[src/rtl/sprite_fetch_scheduler.sv]
// Per-scanline sprite fetch sequencer: scans the attribute table, reads one ROM line
// per hit sprite into a shadow buffer, commits to visible slots. Optional: SPRITE_FETCH_STATS_EN.
module sprite_fetch_scheduler #(
  parameter int NUM_SPRITES  = 8,
  parameter int MAX_PER_LINE = 4,
  parameter int COORD_W      = 10
) (
  input  logic                                  clk,
  input  logic                                  reset,
  input  logic                                  line_start,
  input  logic [COORD_W-1:0]                    next_line,
  input  logic [NUM_SPRITES*(7+2*COORD_W)-1:0]  sprite_table,
  output logic                                  rom_read_enable,
  output logic [3:0]                            rom_sprite_id,
  output logic [1:0]                            rom_orientation,
  output logic [2:0]                            rom_line_index,
  input  logic [7:0]                            rom_data,
  output logic [MAX_PER_LINE-1:0]               slot_valid,
  output logic [MAX_PER_LINE*8-1:0]             slot_bitmap,
  output logic [MAX_PER_LINE*COORD_W-1:0]       slot_x,
  output logic                                  fetch_done,
  output logic                                  busy,
  output logic                                  overflow
`ifdef SPRITE_FETCH_STATS_EN
  ,
  output logic [15:0]                           stat_drop_count
`endif
);

  localparam int EW = 7 + 2*COORD_W;
  localparam int IW = (NUM_SPRITES > 1) ? $clog2(NUM_SPRITES) : 1;
  localparam int CW = $clog2(MAX_PER_LINE + 1);
  localparam logic [COORD_W:0] LINE_SPAN = 8;

  typedef enum logic [1:0] {IDLE, SCAN, WAIT} state_t;

  state_t               state, state_next;
  logic [IW-1:0]        idx;
  logic [COORD_W-1:0]   line_q;
  logic [CW-1:0]        shadow_count;
  logic                 shadow_ovf;
  logic [MAX_PER_LINE-1:0] shadow_valid;
  logic [7:0]           shadow_bitmap [MAX_PER_LINE];
  logic [COORD_W-1:0]   shadow_x      [MAX_PER_LINE];

  logic [EW-1:0]        entry;
  logic                 ent_en;
  logic [3:0]           ent_id;
  logic [1:0]           ent_orient;
  logic [COORD_W-1:0]   ent_x, ent_y;
  logic [COORD_W:0]     diff;
  logic                 hit, room, last;
  logic                 issue, capture, advance, commit, set_ovf, abort;

  always_comb begin
    entry = '0;
    for (int unsigned s = 0; s < NUM_SPRITES; s++) begin
      if (idx == IW'(s)) entry = sprite_table[s*EW +: EW];
    end
  end

  assign ent_en     = entry[EW-1];
  assign ent_id     = entry[EW-2 -: 4];
  assign ent_orient = entry[2*COORD_W+1 -: 2];
  assign ent_x      = entry[2*COORD_W-1 -: COORD_W];
  assign ent_y      = entry[COORD_W-1:0];

  // One extra bit so y > line shows up as a borrow instead of wrapping into range.
  assign diff = {1'b0, line_q} - {1'b0, ent_y};
  assign hit  = ent_en && !diff[COORD_W] && (diff < LINE_SPAN);
  assign room = shadow_count < CW'(MAX_PER_LINE);
  assign last = idx == IW'(NUM_SPRITES - 1);

  always_ff @(posedge clk) begin
    if (reset) state <= IDLE;
    else       state <= state_next;
  end

  always_comb begin
    state_next = state;
    issue      = 1'b0;
    capture    = 1'b0;
    advance    = 1'b0;
    commit     = 1'b0;
    set_ovf    = 1'b0;
    abort      = 1'b0;
    if (line_start) begin
      state_next = SCAN;
      abort      = (state != IDLE);
    end else begin
      case (state)
        SCAN: begin
          if (hit && room) begin
            issue      = 1'b1;
            state_next = WAIT;
          end else begin
            set_ovf = hit;
            if (last) begin
              commit     = 1'b1;
              state_next = IDLE;
            end else begin
              advance = 1'b1;
            end
          end
        end
        WAIT: begin
          capture = 1'b1;
          if (last) begin
            commit     = 1'b1;
            state_next = IDLE;
          end else begin
            advance    = 1'b1;
            state_next = SCAN;
          end
        end
        default: ;
      endcase
    end
  end

  always_ff @(posedge clk) begin
    if (reset) begin
      idx             <= '0;
      line_q          <= '0;
      shadow_count    <= '0;
      shadow_ovf      <= 1'b0;
      shadow_valid    <= '0;
      for (int unsigned k = 0; k < MAX_PER_LINE; k++) begin
        shadow_bitmap[k] <= '0;
        shadow_x[k]      <= '0;
      end
      rom_read_enable <= 1'b0;
      rom_sprite_id   <= '0;
      rom_orientation <= '0;
      rom_line_index  <= '0;
      slot_valid      <= '0;
      slot_bitmap     <= '0;
      slot_x          <= '0;
      fetch_done      <= 1'b0;
      busy            <= 1'b0;
      overflow        <= 1'b0;
    end else begin
      fetch_done <= commit;
      busy       <= (state_next != IDLE);
      if (line_start) begin
        line_q          <= next_line;
        idx             <= '0;
        shadow_count    <= '0;
        shadow_ovf      <= 1'b0;
        shadow_valid    <= '0;
        rom_read_enable <= 1'b0;
      end else begin
        if (advance) idx <= idx + 1'b1;
        if (set_ovf) shadow_ovf <= 1'b1;
        if (issue) begin
          rom_read_enable <= 1'b1;
          rom_sprite_id   <= ent_id;
          rom_orientation <= ent_orient;
          rom_line_index  <= diff[2:0];
        end
        if (capture) begin
          for (int unsigned k = 0; k < MAX_PER_LINE; k++) begin
            if (CW'(k) == shadow_count) begin
              shadow_bitmap[k] <= ~rom_data;
              shadow_x[k]      <= ent_x;
              shadow_valid[k]  <= 1'b1;
            end
          end
          shadow_count    <= shadow_count + 1'b1;
          rom_read_enable <= 1'b0;
        end
        // A commit out of WAIT also folds in the line being captured this same edge.
        if (commit) begin
          overflow <= shadow_ovf | set_ovf;
          for (int unsigned k = 0; k < MAX_PER_LINE; k++) begin
            if (capture && (CW'(k) == shadow_count)) begin
              slot_valid[k]                  <= 1'b1;
              slot_bitmap[k*8 +: 8]          <= ~rom_data;
              slot_x[k*COORD_W +: COORD_W]   <= ent_x;
            end else if (CW'(k) < shadow_count) begin
              slot_valid[k]                  <= shadow_valid[k];
              slot_bitmap[k*8 +: 8]          <= shadow_bitmap[k];
              slot_x[k*COORD_W +: COORD_W]   <= shadow_x[k];
            end else begin
              slot_valid[k]                  <= 1'b0;
              slot_bitmap[k*8 +: 8]          <= '0;
              slot_x[k*COORD_W +: COORD_W]   <= '0;
            end
          end
        end
      end
    end
  end

`ifdef SPRITE_FETCH_STATS_EN
  always_ff @(posedge clk) begin
    if (reset) begin
      stat_drop_count <= '0;
    end else if ((abort || (commit && (shadow_ovf || set_ovf))) && (stat_drop_count != 16'hFFFF)) begin
      stat_drop_count <= stat_drop_count + 1'b1;
    end
  end
`endif

endmodule
[config.mk]
export PLATFORM = ihp-sg13g2
export DESIGN_NAME = sprite_fetch_scheduler
export DESIGN_NICKNAME = d
export VERILOG_FILES = /design/src/rtl/sprite_fetch_scheduler.sv
export SDC_FILE = /design/constraint.sdc
export NUM_CORES = 1
export LEC_CHECK = 0
export BUFFER_PORTS_ARGS = -buffer_cell sg13g2_buf_2
export CORE_MARGIN = 20
export CORE_UTILIZATION = 39
export CTS_BUF_LIST = sg13g2_buf_8 sg13g2_buf_16
export DETAILED_ROUTE_END_ITERATION = 12
export GPL_TIMING_DRIVEN = 0
export SLEW_MARGIN = 20
export SYNTH_ARGS = -nofsm -noshare
export SYNTH_HDL_FRONTEND = slang
export SYNTH_SLANG_ARGS = --single-unit
[constraint.sdc]
create_clock -name clk -period 3.8 [get_ports clk]
set_input_delay 1.14 -clock clk [delete_from_list [all_inputs] [get_ports clk]]
set_output_delay 1.14 -clock clk [all_outputs]
set_load 0.005 [all_outputs]
==> results of run 1 <==
report_power, final:
| group | switching (W) | internal (W) |
|---|---|---|
| logic | 0.000188 | 0.000155 |
| clock network | 0.000642 | 0.00126 |
| registers | 0.00000354 | 0.00263 |
| total | 0.000834 | 0.00404 |
registers in the layout, summed over array words and instances (netlist names), 2 cells and up:
register	flops
slot_valid	4
shadow_count	3
shadow_valid	4
line_q	10
slot_x	40
rom_sprite_id	4
slot_bitmap	32
state	2
shadow_bitmap	32
idx	3
rom_orientation	2
shadow_x	40
rom_line_index	3
synthesized netlist by cell type, types with 8 or more instances:
cell and instances:
a21oi_1 193, dfrbpq_1 184, nor2_1 176, o21ai_1 103, a22oi_1 100, a221oi_1 93, inv_1 92, buf_1 89
mux2_1 49, nand2_1 36, and2_1 28, nor2b_1 28, nand2b_1 23, mux4_1 20, buf_2 14, nor3_1 14
buf_16 12, buf_4 11, nand3_1 10, a21o_1 8, nand3b_1 8
worst paths after layout:
path                         from              end  slack [ns]  depth (start not counted)
setup / recovery           idx[0]       slot_x[11]        0.18                         21
hold / removal    shadow_valid[0]  shadow_valid[0]        0.29                          2
setup reg to reg           idx[0]       slot_x[11]        0.18                         21
hold reg to reg   shadow_valid[0]  shadow_valid[0]        0.29                          2
cell type report:
| type | count | share of cell area [%] |
|---|---|---|
| plain buffers | 132 | 5.842 |
| clock buffers | 49 | 5.430 |
| clock inverters | 8 | 0.1572 |
| inverters | 92 | 1.808 |
| multi-input cells | 924 | 35.77 |
| flip-flops and latches | 184 | 32.54 |
| tie cells | 184 | 4.821 |
| repair buffers | 437 | 13.63 |
worst register-to-register path: cells and delay by family (launching register included):
family          cells  stage delay (ns)
flops               1             0.19
buf+inv            11             1.49
simple gates        3             0.33
xor+xnor            1             0.16
mux                 1             0.40
compound gates      5             0.89
layer usage:
metal   vias to the layer above  global-route usage [%]  wire length (microns)
Metal5                        -                       0                     36
Metal4                        6                  0.7289                   3549
Metal3                      460                   18.84                  29840
Metal2                     5809                   27.21                  32730
Metal1                     6139                       -                      -
cell usage in the layout, fill, tap and decap left out:
| master | count |
|---|---|
| buf_2 | 339 |
| buf_1 | 199 |
| a21oi_1 | 192 |
| dfrbpq_1 | 184 |
| tiehi | 184 |
| nor2_1 | 176 |
| o21ai_1 | 103 |
| inv_1 | 100 |
| a22oi_1 | 100 |
| a221oi_1 | 93 |
| mux2_1 | 49 |
| buf_8 | 39 |
| nand2_1 | 36 |
| buf_16 | 28 |
| and2_1 | 28 |
| nor2b_1 | 28 |
| nand2b_1 | 23 |
| mux4_1 | 20 |
| nor3_1 | 14 |
| buf_4 | 13 |
| nand3_1 | 10 |
| nand3b_1 | 8 |
| a21o_1 | 8 |
| or2_1 | 6 |
| xnor2_1 | 6 |
| xor2_1 | 5 |
| and3_1 | 3 |
| a21oi_2 | 3 |
| nor2_2 | 2 |
| nor3_2 | 2 |
| or4_1 | 2 |
| nor2b_2 | 1 |
| or3_1 | 1 |
| nor4_1 | 1 |
| nand2_2 | 1 |
| nand4_1 | 1 |
| and4_1 | 1 |
| and4_2 | 1 |
per-stage QoR:
step / std cells / setup slack [ns] / hold WS (ns) / power [W] / util [%]
3_5_place_dp: 1953 / -0.4119 / 0.2877 / 0.002992 / 49.70
4_1_cts: 2010 / 0.04499 / 0.2958 / 0.004880 / 52.65
5_1_grt: 2010 / 0.01971 / 0.3126 / 0.004999 / 52.68
2_1_floorplan: 1516 / 0.8143 / 0.2708 / 0.002832 / -
6_report: 2010 / 0.1783 / 0.2939 / 0.004877 / 52.68
3_3_place_gp: 1839 / 0.2837 / 0.2805 / 0.002974 / 48.12
logic make-up after synthesis:
family	Yosys count	share of synthesized area, %
multiplexers	69	7.847
buffers and inverters	224	10.07
XOR/XNOR	11	0.7588
flip-flops	184	42.84
AND/OR/NAND/NOR	345	13.49
other	1	0.03449
AO/OA/AOI/OAI	499	24.95
what timing repair did:
action | CTS | global route
hold buffers | 0 | 0
endpoints found under the setup margin | 50 | 46
gates cloned | 0 | 0
setup buffers | 0 | 0
endpoints found under the hold margin | 0 | 0
gates resized for setup | 3 | 4
==> impl_results.md, run 1 <==
- Total grt overflow: 0
- Top-area cell type share of the netlist area: 42.84%
- Area of the multi-input gates: 9910 sq um
- Maximum fanout along the worst path: 8
- Top post-synthesis cells by area: dfrbpq_1 (43%), a21oi_1 (8.3%), a221oi_1 (6.4%)
- Initial Util: 40.02%
- Crit path arrival time: 3.82 ns
- Ys flop type: dfrbpq_1
- Setup crit start kind: flip-flop
- Fin. Hold Viols: 0
- Max Slew Vio Count: 0
- Number of clock sinks seen by CTS: 184
- Worst Max-Slew Pin Slew: 0.8343 ns
- Outcome: complete, but fails checks
- I/O Pins: 326
- NumNets Final: 2241
- DR vias/cell: 6.176
- FF/Latch Area: 9014 sq um
- Setup-failing EPs final: 0
- Crit Path Class: flip-flop to flip-flop
- Crit-path cells: buf_8 -> buf_1 -> inv_1 -> buf_4 -> buf_1 -> mux4_1 -> xnor2_1 -> and2_1 -> a221oi_1 -> o21ai_1 -> and2_1 -> a221oi_1 -> buf_2 -> a21oi_2 -> and2_1 -> buf_4 -> buf_16 -> buf_4 -> buf_16 -> buf_1 -> a221oi_1
- Sequential-to-total area share from yosys stat: 42.84%
- Leading area contributor after synthesis: dfrbpq_1
- Worst Skew: 0.01703 ns
- Syn_area_per_cell: 15.79 sq um
- Post-synthesis cell count: 1333
- PortBufs: 323
- DRC viols: 0
- Clock Latency Late Sink: 0.38 ns
- Global-route wire length before repair: 94.73 mm
- Final worst-path cycle share: 95.31%
- Number of max-cap violations: 0
- Initial antenna violation count: 0
- N_taps: 0
- H-tree depth: 5
- Total Die Area: 74140 sq um
- TritonCTS clock tree: done
- RSZ-0062 raised after global routing: no
- Core area: 52580 sq um
- Placed cell area: 26130 sq um
- DR WL/cell: 32.92 microns
- # rows: 60
- Share of layout cells above drive strength 1: 21.34%
- Final Critical Period: 3.622 ns
- Die Wd: 272.3 microns
- Bufs on Longest Clock Path: 3
- Post-Syn Area: 21050 sq um
- P_leak: 1711 nW
- Routed Antenna Nets: 0
- Critical path's slowest cell: mux4_1
- CP Capture Type: flip-flop
- Cell Pwr Density: 176.1 nW/um^2
- Worst hold path type: flip-flop to flip-flop
- Root buf cell: buf_8
- Via count: 12410
- Failing checks: fanout limit
- Netlist cell types: 38
- Final Routed Wirelength: 66.16 mm
- Cell area after layout: 27700 sq um
- Fin Setup TNS: 0 ns
- Initial DRC Count: 758
- TritonCTS buffer count: 49
- Chip Height: 272.3 microns
- CTS clk-pin slew, worst paths: 0.03 ns
- Largest net degree at the start of global routing: 17
- Total global-route track usage: 11.47%
- Max-fanout violation count: 1
- Synth Warn #: 1
- # fillers: 3045
- Crit-path max cell delay: 0.40 ns
- Seq cells post-synth: 184
- Fmax: 276.1 MHz
- Buf/Inv on CP: 11
- TritonRoute pass-1 iters: 5
- Maximum vdd drop: 2358 uV
- DP Wirelength: 54.84 mm
- Delay-heaviest family, CP: buffers and inverters
- CP required: 4.00 ns
- Vias in the first global route: 12450
- Area Overhead vs Synth: 31.63%
- Antenna cells: 0
- GP Congestion: 0.6149
- Relative slew slack: 66.73%
Note: power is estimated with default switching activity, not from simulation.
==> inputs of run 2 (changes only) <==
--- a/config.mk
+++ b/config.mk
@@ -11,6 +11,7 @@
 export CTS_BUF_LIST = sg13g2_buf_8 sg13g2_buf_16
 export DETAILED_ROUTE_END_ITERATION = 12
 export GPL_TIMING_DRIVEN = 0
+export PLACE_DENSITY = 0.58
 export SLEW_MARGIN = 20
 export SYNTH_ARGS = -nofsm -noshare
 export SYNTH_HDL_FRONTEND = slang
==> run 2 against run 1 <==
  * Via count decreased by 1.5%
  * Critical endpoint is now slot_x[32]
  * Total power is essentially flat
  * Non-clock buffer count stayed put
  * Utilization is essentially flat
  * Critical path type unchanged
  * The run still ends with fanout limit unresolved
  * Combinational power barely moved
  * Clock skew fell by 0.0062 ns
  * Largest power group unchanged
  * Maximum frequency rose by 2.1%
==> impl_results.md, run 2 (synthesis results as in run 1) <==
- Fmax: 281.9 MHz
- Worst Max-Slew Pin Slew: 0.7775 ns
- Final Routed Wirelength: 66.59 mm
- Routed Antenna Nets: 0
- CTS clk-pin slew, worst paths: 0.03 ns
- TritonCTS buffer count: 49
- Top routing layer in use: Metal5
- Max-fanout violation count: 1
- DRT Metal2 WL: 33.19 mm
- Maximum vdd drop: 4642 uV
- Relative slew slack: 68.99%
- Total global-route track usage: 11.67%
- Initial Util: 40.02%
- Via count: 12230
- Crit Path Class: flip-flop to flip-flop
- Worst slack, placed: -0.4153 ns
- DP Wirelength: 55.69 mm
- CP required: 4.03 ns
- Antenna cells: 0
- Max Slew Vio Count: 0
- I/O Pins: 326
- Die Wd: 272.3 microns
- Post-CTS Setup Inserts: 0
- Critical R2R Capture: slot_x[32]
- DR WL/cell: 33.13 microns
- Initial antenna violation count: 0
- Regs by FF count: shadow_x x40, slot_x x40
- Crit path arrival time: 3.78 ns
- Total grt overflow: 0
- RSZ-0062 raised after global routing: no
- Routed wl Metal3: 31.24 mm
- Largest net degree at the start of global routing: 17
- Pint: 0.004041 W
- Chip Height: 272.3 microns
- Critical Path Start: idx[0]
- Clock Latency Late Sink: 0.38 ns
- Setup crit start kind: flip-flop
- Bufs on Longest Clock Path: 3
- N_taps: 0
- Root buf cell: buf_8
- H-tree depth: 5
- Clock Power Share: 39.0%
- NumNets Final: 2241
- Initial DRC Count: 558
- PortBufs: 323
- TritonRoute pass-1 iters: 4
- Final worst-path cycle share: 93.34%
- Worst R2R Start: idx[0]
- GP Congestion: 0.5909
- Fin. Hold Viols: 0
- Sequential share of power: 54.0%
- Final Critical Period: 3.547 ns
- Setup ws final: 0.2530 ns
- Hold_sp: shadow_valid[2]
- DR vias/cell: 6.086
- Global-route wire length before repair: 96.75 mm
- Setup-failing EPs final: 0
- Failing checks: fanout limit
- Number of clock sinks seen by CTS: 184
- TritonCTS clock tree: done
- DRC viols: 0
- Net Sw Power: 0.0008350 W
- Share of layout cells above drive strength 1: 21.39%
- Maximum fanout along the worst path: 8
- P_leak: 1696 nW
- CP Capture Type: flip-flop
- Vias in the first global route: 12550
- Outcome: complete, but fails checks
- Switching Share: 17.12%
- Total Die Area: 74140 sq um
- R2r setup slk: 0.25 ns
- Number of max-cap violations: 0
- Worst hold path type: flip-flop to flip-flop
- Cell Pwr Density: 176.0 nW/um^2
- Core area: 52580 sq um
- Fin Setup TNS: 0 ns
- WL Metal4: 2.150 mm
- Reg2reg path depth: 17
- # fillers: 3125
- Commonest non-fill, non-tap cell in the layout: buf_2
- Commonest cells after routing, fill and taps aside: buf_2 (339), buf_1 (199), a21oi_1 (192)
- Area Overhead vs Synth: 31.65%
- # rows: 60
- Worst Skew: 0.01086 ns
- Worst Setup EP: slot_x[32]
- Combinational power share: 7.0%
## run 2: cell count changes in the layout (fill, tap and decap cells not counted)
cell    previous run  this run
nor2_1           176       175
nor2_2             2         3
## run 2: timing repair
action                     4_1_cts  5_1_grt
resized for setup                4        4
hold buffers                     0        0
setup endpoints to repair       63       58
pin swaps                        0        0
## run 2: power groups by stage
| stage | clock, W | sequential, W | combinational (W) |
|---|---|---|---|
| final | 0.00190 | 0.00263 | 0.000343 |
| after global routing | 0.00199 | 0.00263 | 0.000374 |
| after CTS | 0.00191 | 0.00263 | 0.000337 |
| after detailed placement | 0 | 0.00266 | 0.000335 |
| after global placement | 0 | 0.00266 | 0.000320 |
| after floorplan | 0 | 0.00266 | 0.000176 |
## run 2: layer usage
metal   up-vias  global-route usage (%)
Metal5        -                       0
Metal1     6147                       -
Metal4        2                 0.07581
Metal2     5766                   27.54
Metal3      317                   19.82
## run 2: critical path: stages (launching register included)
cell,delay [ns]
dfrbpq_1,0.20
buf_8,0.08
buf_1,0.22
buf_8,0.14
buf_1,0.19
buf_2,0.16
buf_1,0.28
buf_1,0.28
buf_1,0.34
buf_1,0.21
buf_1,0.27
a21oi_1,0.13
nor2_1,0.36
nor2_1,0.13
a21oi_1,0.16
a22oi_1,0.09
o21ai_1,0.10
a221oi_1,0.06
## run 2: layout make-up
cell class,count,area [sq um],area share (%)
Tie cell,184,1335,4.820
Multi-Input combinational cell,924,9914,35.78
Sequential cell,184,9014,32.53
Timing Repair Buffer,437,3776,13.63
Clock inverter,8,43.55,0.1572
Buffer,132,1618,5.841
Clock buffer,49,1504,5.429
Inverter,92,500.8,1.807
## run 2: worst min path at each step
stage                      end  slack (ns)  cells past startpoint
4_1_cts        shadow_valid[2]        0.29                      2
3_5_place_dp   shadow_valid[2]        0.28                      2
2_1_floorplan  shadow_valid[0]        0.27                      2
3_3_place_gp   shadow_valid[2]        0.28                      2
5_1_grt        shadow_valid[1]        0.31                      2
6_report       shadow_valid[2]        0.29                      2
## run 2: per-stage QoR
| step | instance area, sq um | hold slack, ns | total power (W) | instances | utilization (%) |
|---|---|---|---|---|---|
| after global placement | 25300 | 0.2801 | 0.002977 | 1839 | 48.12 |
| after global routing | 27710 | 0.3099 | 0.005001 | 2010 | 52.69 |
| final | 27710 | 0.2923 | 0.004877 | 2010 | 52.69 |
| after floorplan | 22370 | 0.2708 | 0.002832 | 1516 | - |
| after CTS | 27690 | 0.2916 | 0.004882 | 2010 | 52.66 |
| after detailed placement | 26130 | 0.2832 | 0.002993 | 1953 | 49.70 |
==> inputs of run 3 (changes only) <==
--- a/config.mk
+++ b/config.mk
@@ -6,6 +6,7 @@
 export NUM_CORES = 1
 export LEC_CHECK = 0
 export BUFFER_PORTS_ARGS = -buffer_cell sg13g2_buf_2
+export CORE_ASPECT_RATIO = 0.5
 export CORE_MARGIN = 20
 export CORE_UTILIZATION = 39
 export CTS_BUF_LIST = sg13g2_buf_8 sg13g2_buf_16
==> run 3 against run 2 <==
  * The run still ends with fanout limit unresolved
  * Sequential power about the same
  * Design area up 2.6%
  * Maximum frequency shrank 1.9%
  * Global-route usage is 0.60 points lower
  * Die area is 1.5% higher
  * Final cell count is the same
  * Hold slack improved by 0.00090 ns
  * Clock power grew 38%
  * Total power grew 15%
  * Clock skew up 0.0067 ns
  * Register-to-register slack hardly changed
  * Flip-flop and latch count is the same
==> impl_results.md, run 3 (synthesis results as in run 1) <==
- Total grt overflow: 0
- RSZ-0062 raised after global routing: no
- Chip Height: 204.3 microns
- Total Die Area: 75270 sq um
- Worst hold margin: 0.2932 ns
- DR WL/cell: 32.45 microns
- GP Congestion: 0.6103
- Worst Max-Slew Pin Slew: 0.7013 ns
- NumNets Final: 2241
- Routed wl Metal3: 28.31 mm
- Clock Latency Late Sink: 0.30 ns
- Global-route wire length before repair: 95.41 mm
- Worst hold path type: flip-flop to flip-flop
- # fillers: 2986
- WL Metal4: 2.754 mm
- DRT Metal2 WL: 34.10 mm
- # rows: 42
- Initial antenna violation count: 0
- DR vias/cell: 6.060
- Maximum vdd drop: 3129 uV
- Final Critical Period: 3.614 ns
- Antenna cells: 0
- Initial Util: 40.38%
- Cell Pwr Density: 196.8 nW/um^2
- Regs by FF count: shadow_x x40, slot_x x40
- Fin. Hold Viols: 0
- Number of max-cap violations: 0
- Share of layout cells above drive strength 1: 21.54%
- TritonCTS clock tree: done
- FF/Latch Area: 9014 sq um
- Setup-failing EPs final: 0
- Die Wd: 368.5 microns
- CTS clk-pin slew, worst paths: 0.02 ns
- Crit Path Class: input pin to flip-flop
- PortBufs: 323
- Fmax: 276.7 MHz
- I/O Pins: 326
- N_taps: 0
- Number of clock sinks seen by CTS: 184
- Outcome: complete, but fails checks
- Root buf cell: buf_16
- Crit path arrival time: 3.75 ns
- TritonRoute pass-1 iters: 5
- Failing checks: fanout limit
- Largest net degree at the start of global routing: 17
- Final Routed Wirelength: 65.22 mm
- CP Capture Type: flip-flop
- Core area: 52120 sq um
- Total global-route track usage: 11.07%
- Vias in the first global route: 12560
- DP Wirelength: 54.37 mm
- CP required: 3.94 ns
- Maximum fanout along the worst path: 8
- Finished Core Util: 54.52%
- Commonest cells after routing, fill and taps aside: buf_2 (344), buf_1 (196), a21oi_1 (192)
- Commonest non-fill, non-tap cell in the layout: buf_2
- P_leak: 1657 nW
- Critical path's slowest cell: buf_2
- Max Slew Vio Count: 0
- Delay-heaviest family, CP: compound AO/OA/AOI/OAI gates
- Final worst-path cycle share: 95.11%
- Initial DRC Count: 955
- Area of the multi-input gates: 9914 sq um
- Bufs on Longest Clock Path: 3
- Crit-path cells: buf_2 -> mux2_1 -> a221oi_1 -> a22oi_1 -> a221oi_1 -> buf_2 -> and2_1 -> o21ai_1 -> a21o_1 -> a221oi_1 -> buf_2 -> a21oi_2 -> and2_1 -> buf_4 -> buf_16 -> buf_2 -> buf_16 -> buf_1 -> a221oi_1
- TritonCTS buffer count: 49
- Setup crit start kind: input pin
- Relative slew slack: 72.03%
- Buf/Inv on CP: 8
- DRC viols: 0
- H-tree depth: 5
- Area Overhead vs Synth: 35.04%
- Max-fanout violation count: 1
- Worst Skew: 0.01758 ns
- Crit-path max cell delay: 0.21 ns
- Routed Antenna Nets: 0
- Via count: 12180
==> run 3: metrics by stage <==
step	cells	total power, W	instance area, sq um	TNS (ns)	setup WS, ns
finish	2010	0.005593	28420	0	0.1859
global route	2010	0.005732	28420	0	0.03425
CTS	2010	0.005606	28400	0	0.07052
detailed placement	1953	0.002989	26130	-8.740	-0.2716
global placement	1839	0.002970	25300	0	0.3347
floorplan	1516	0.002832	22370	0	0.8143
==> run 3: worst paths after layout <==
| check | from | endpoint | slack (ns) | cells after the start |
|---|---|---|---|---|
| min | shadow_ovf | shadow_ovf | 0.29 | 2 |
| max reg2reg | idx[1] | slot_bitmap[25] | 0.26 | 23 |
| max | sprite_table[0] | slot_bitmap[25] | 0.19 | 19 |
| min reg2reg | shadow_ovf | shadow_ovf | 0.29 | 2 |
==> run 3: layout make-up <==
class                      instances  area share (%)
sequential                       184           31.72
clock inverter                     8          0.1532
buffer                           132           5.695
tie                              184           4.699
clock buffer                      49           7.821
multi-input combinational        924           34.88
inverter                          92           1.762
timing repair buffer             437           13.27
==> run 3: worst register-to-register path: cells and delay by family (launching register included) <==
kind / cells / stage delay [ns]
XOR/XNOR: 1 / 0.11
AND/OR/NAND/NOR: 2 / 0.25
AO/OA/AOI/OAI: 6 / 0.85
buffers and inverters: 13 / 1.74
flip-flops: 1 / 0.21
multiplexers: 1 / 0.22
==> run 3: per-layer routing <==
layer   up-vias  share of wire [%]  GRT usage, %
Metal3      407                 43         17.73
Metal5        -              0.078             0
Metal4        7                4.2        0.3795
Metal1     6138                  -             -
Metal2     5628                 52         27.24
==> run 3: power breakdown <==
part	switching, W	total, W	internal, W
Combinational	0.000183	0.000338	0.000155
Clock	0.000741	0.00262	0.00187
Sequential	0.00000424	0.00264	0.00263
Total	0.000928	0.00559	0.00466
==> run 3: what timing repair did <==
item                       4_1_cts  5_1_grt
pin swaps                        0        0
resized for setup                3        6
setup buffers                    0        0
setup endpoints to repair       35       37
hold buffers                     0        0
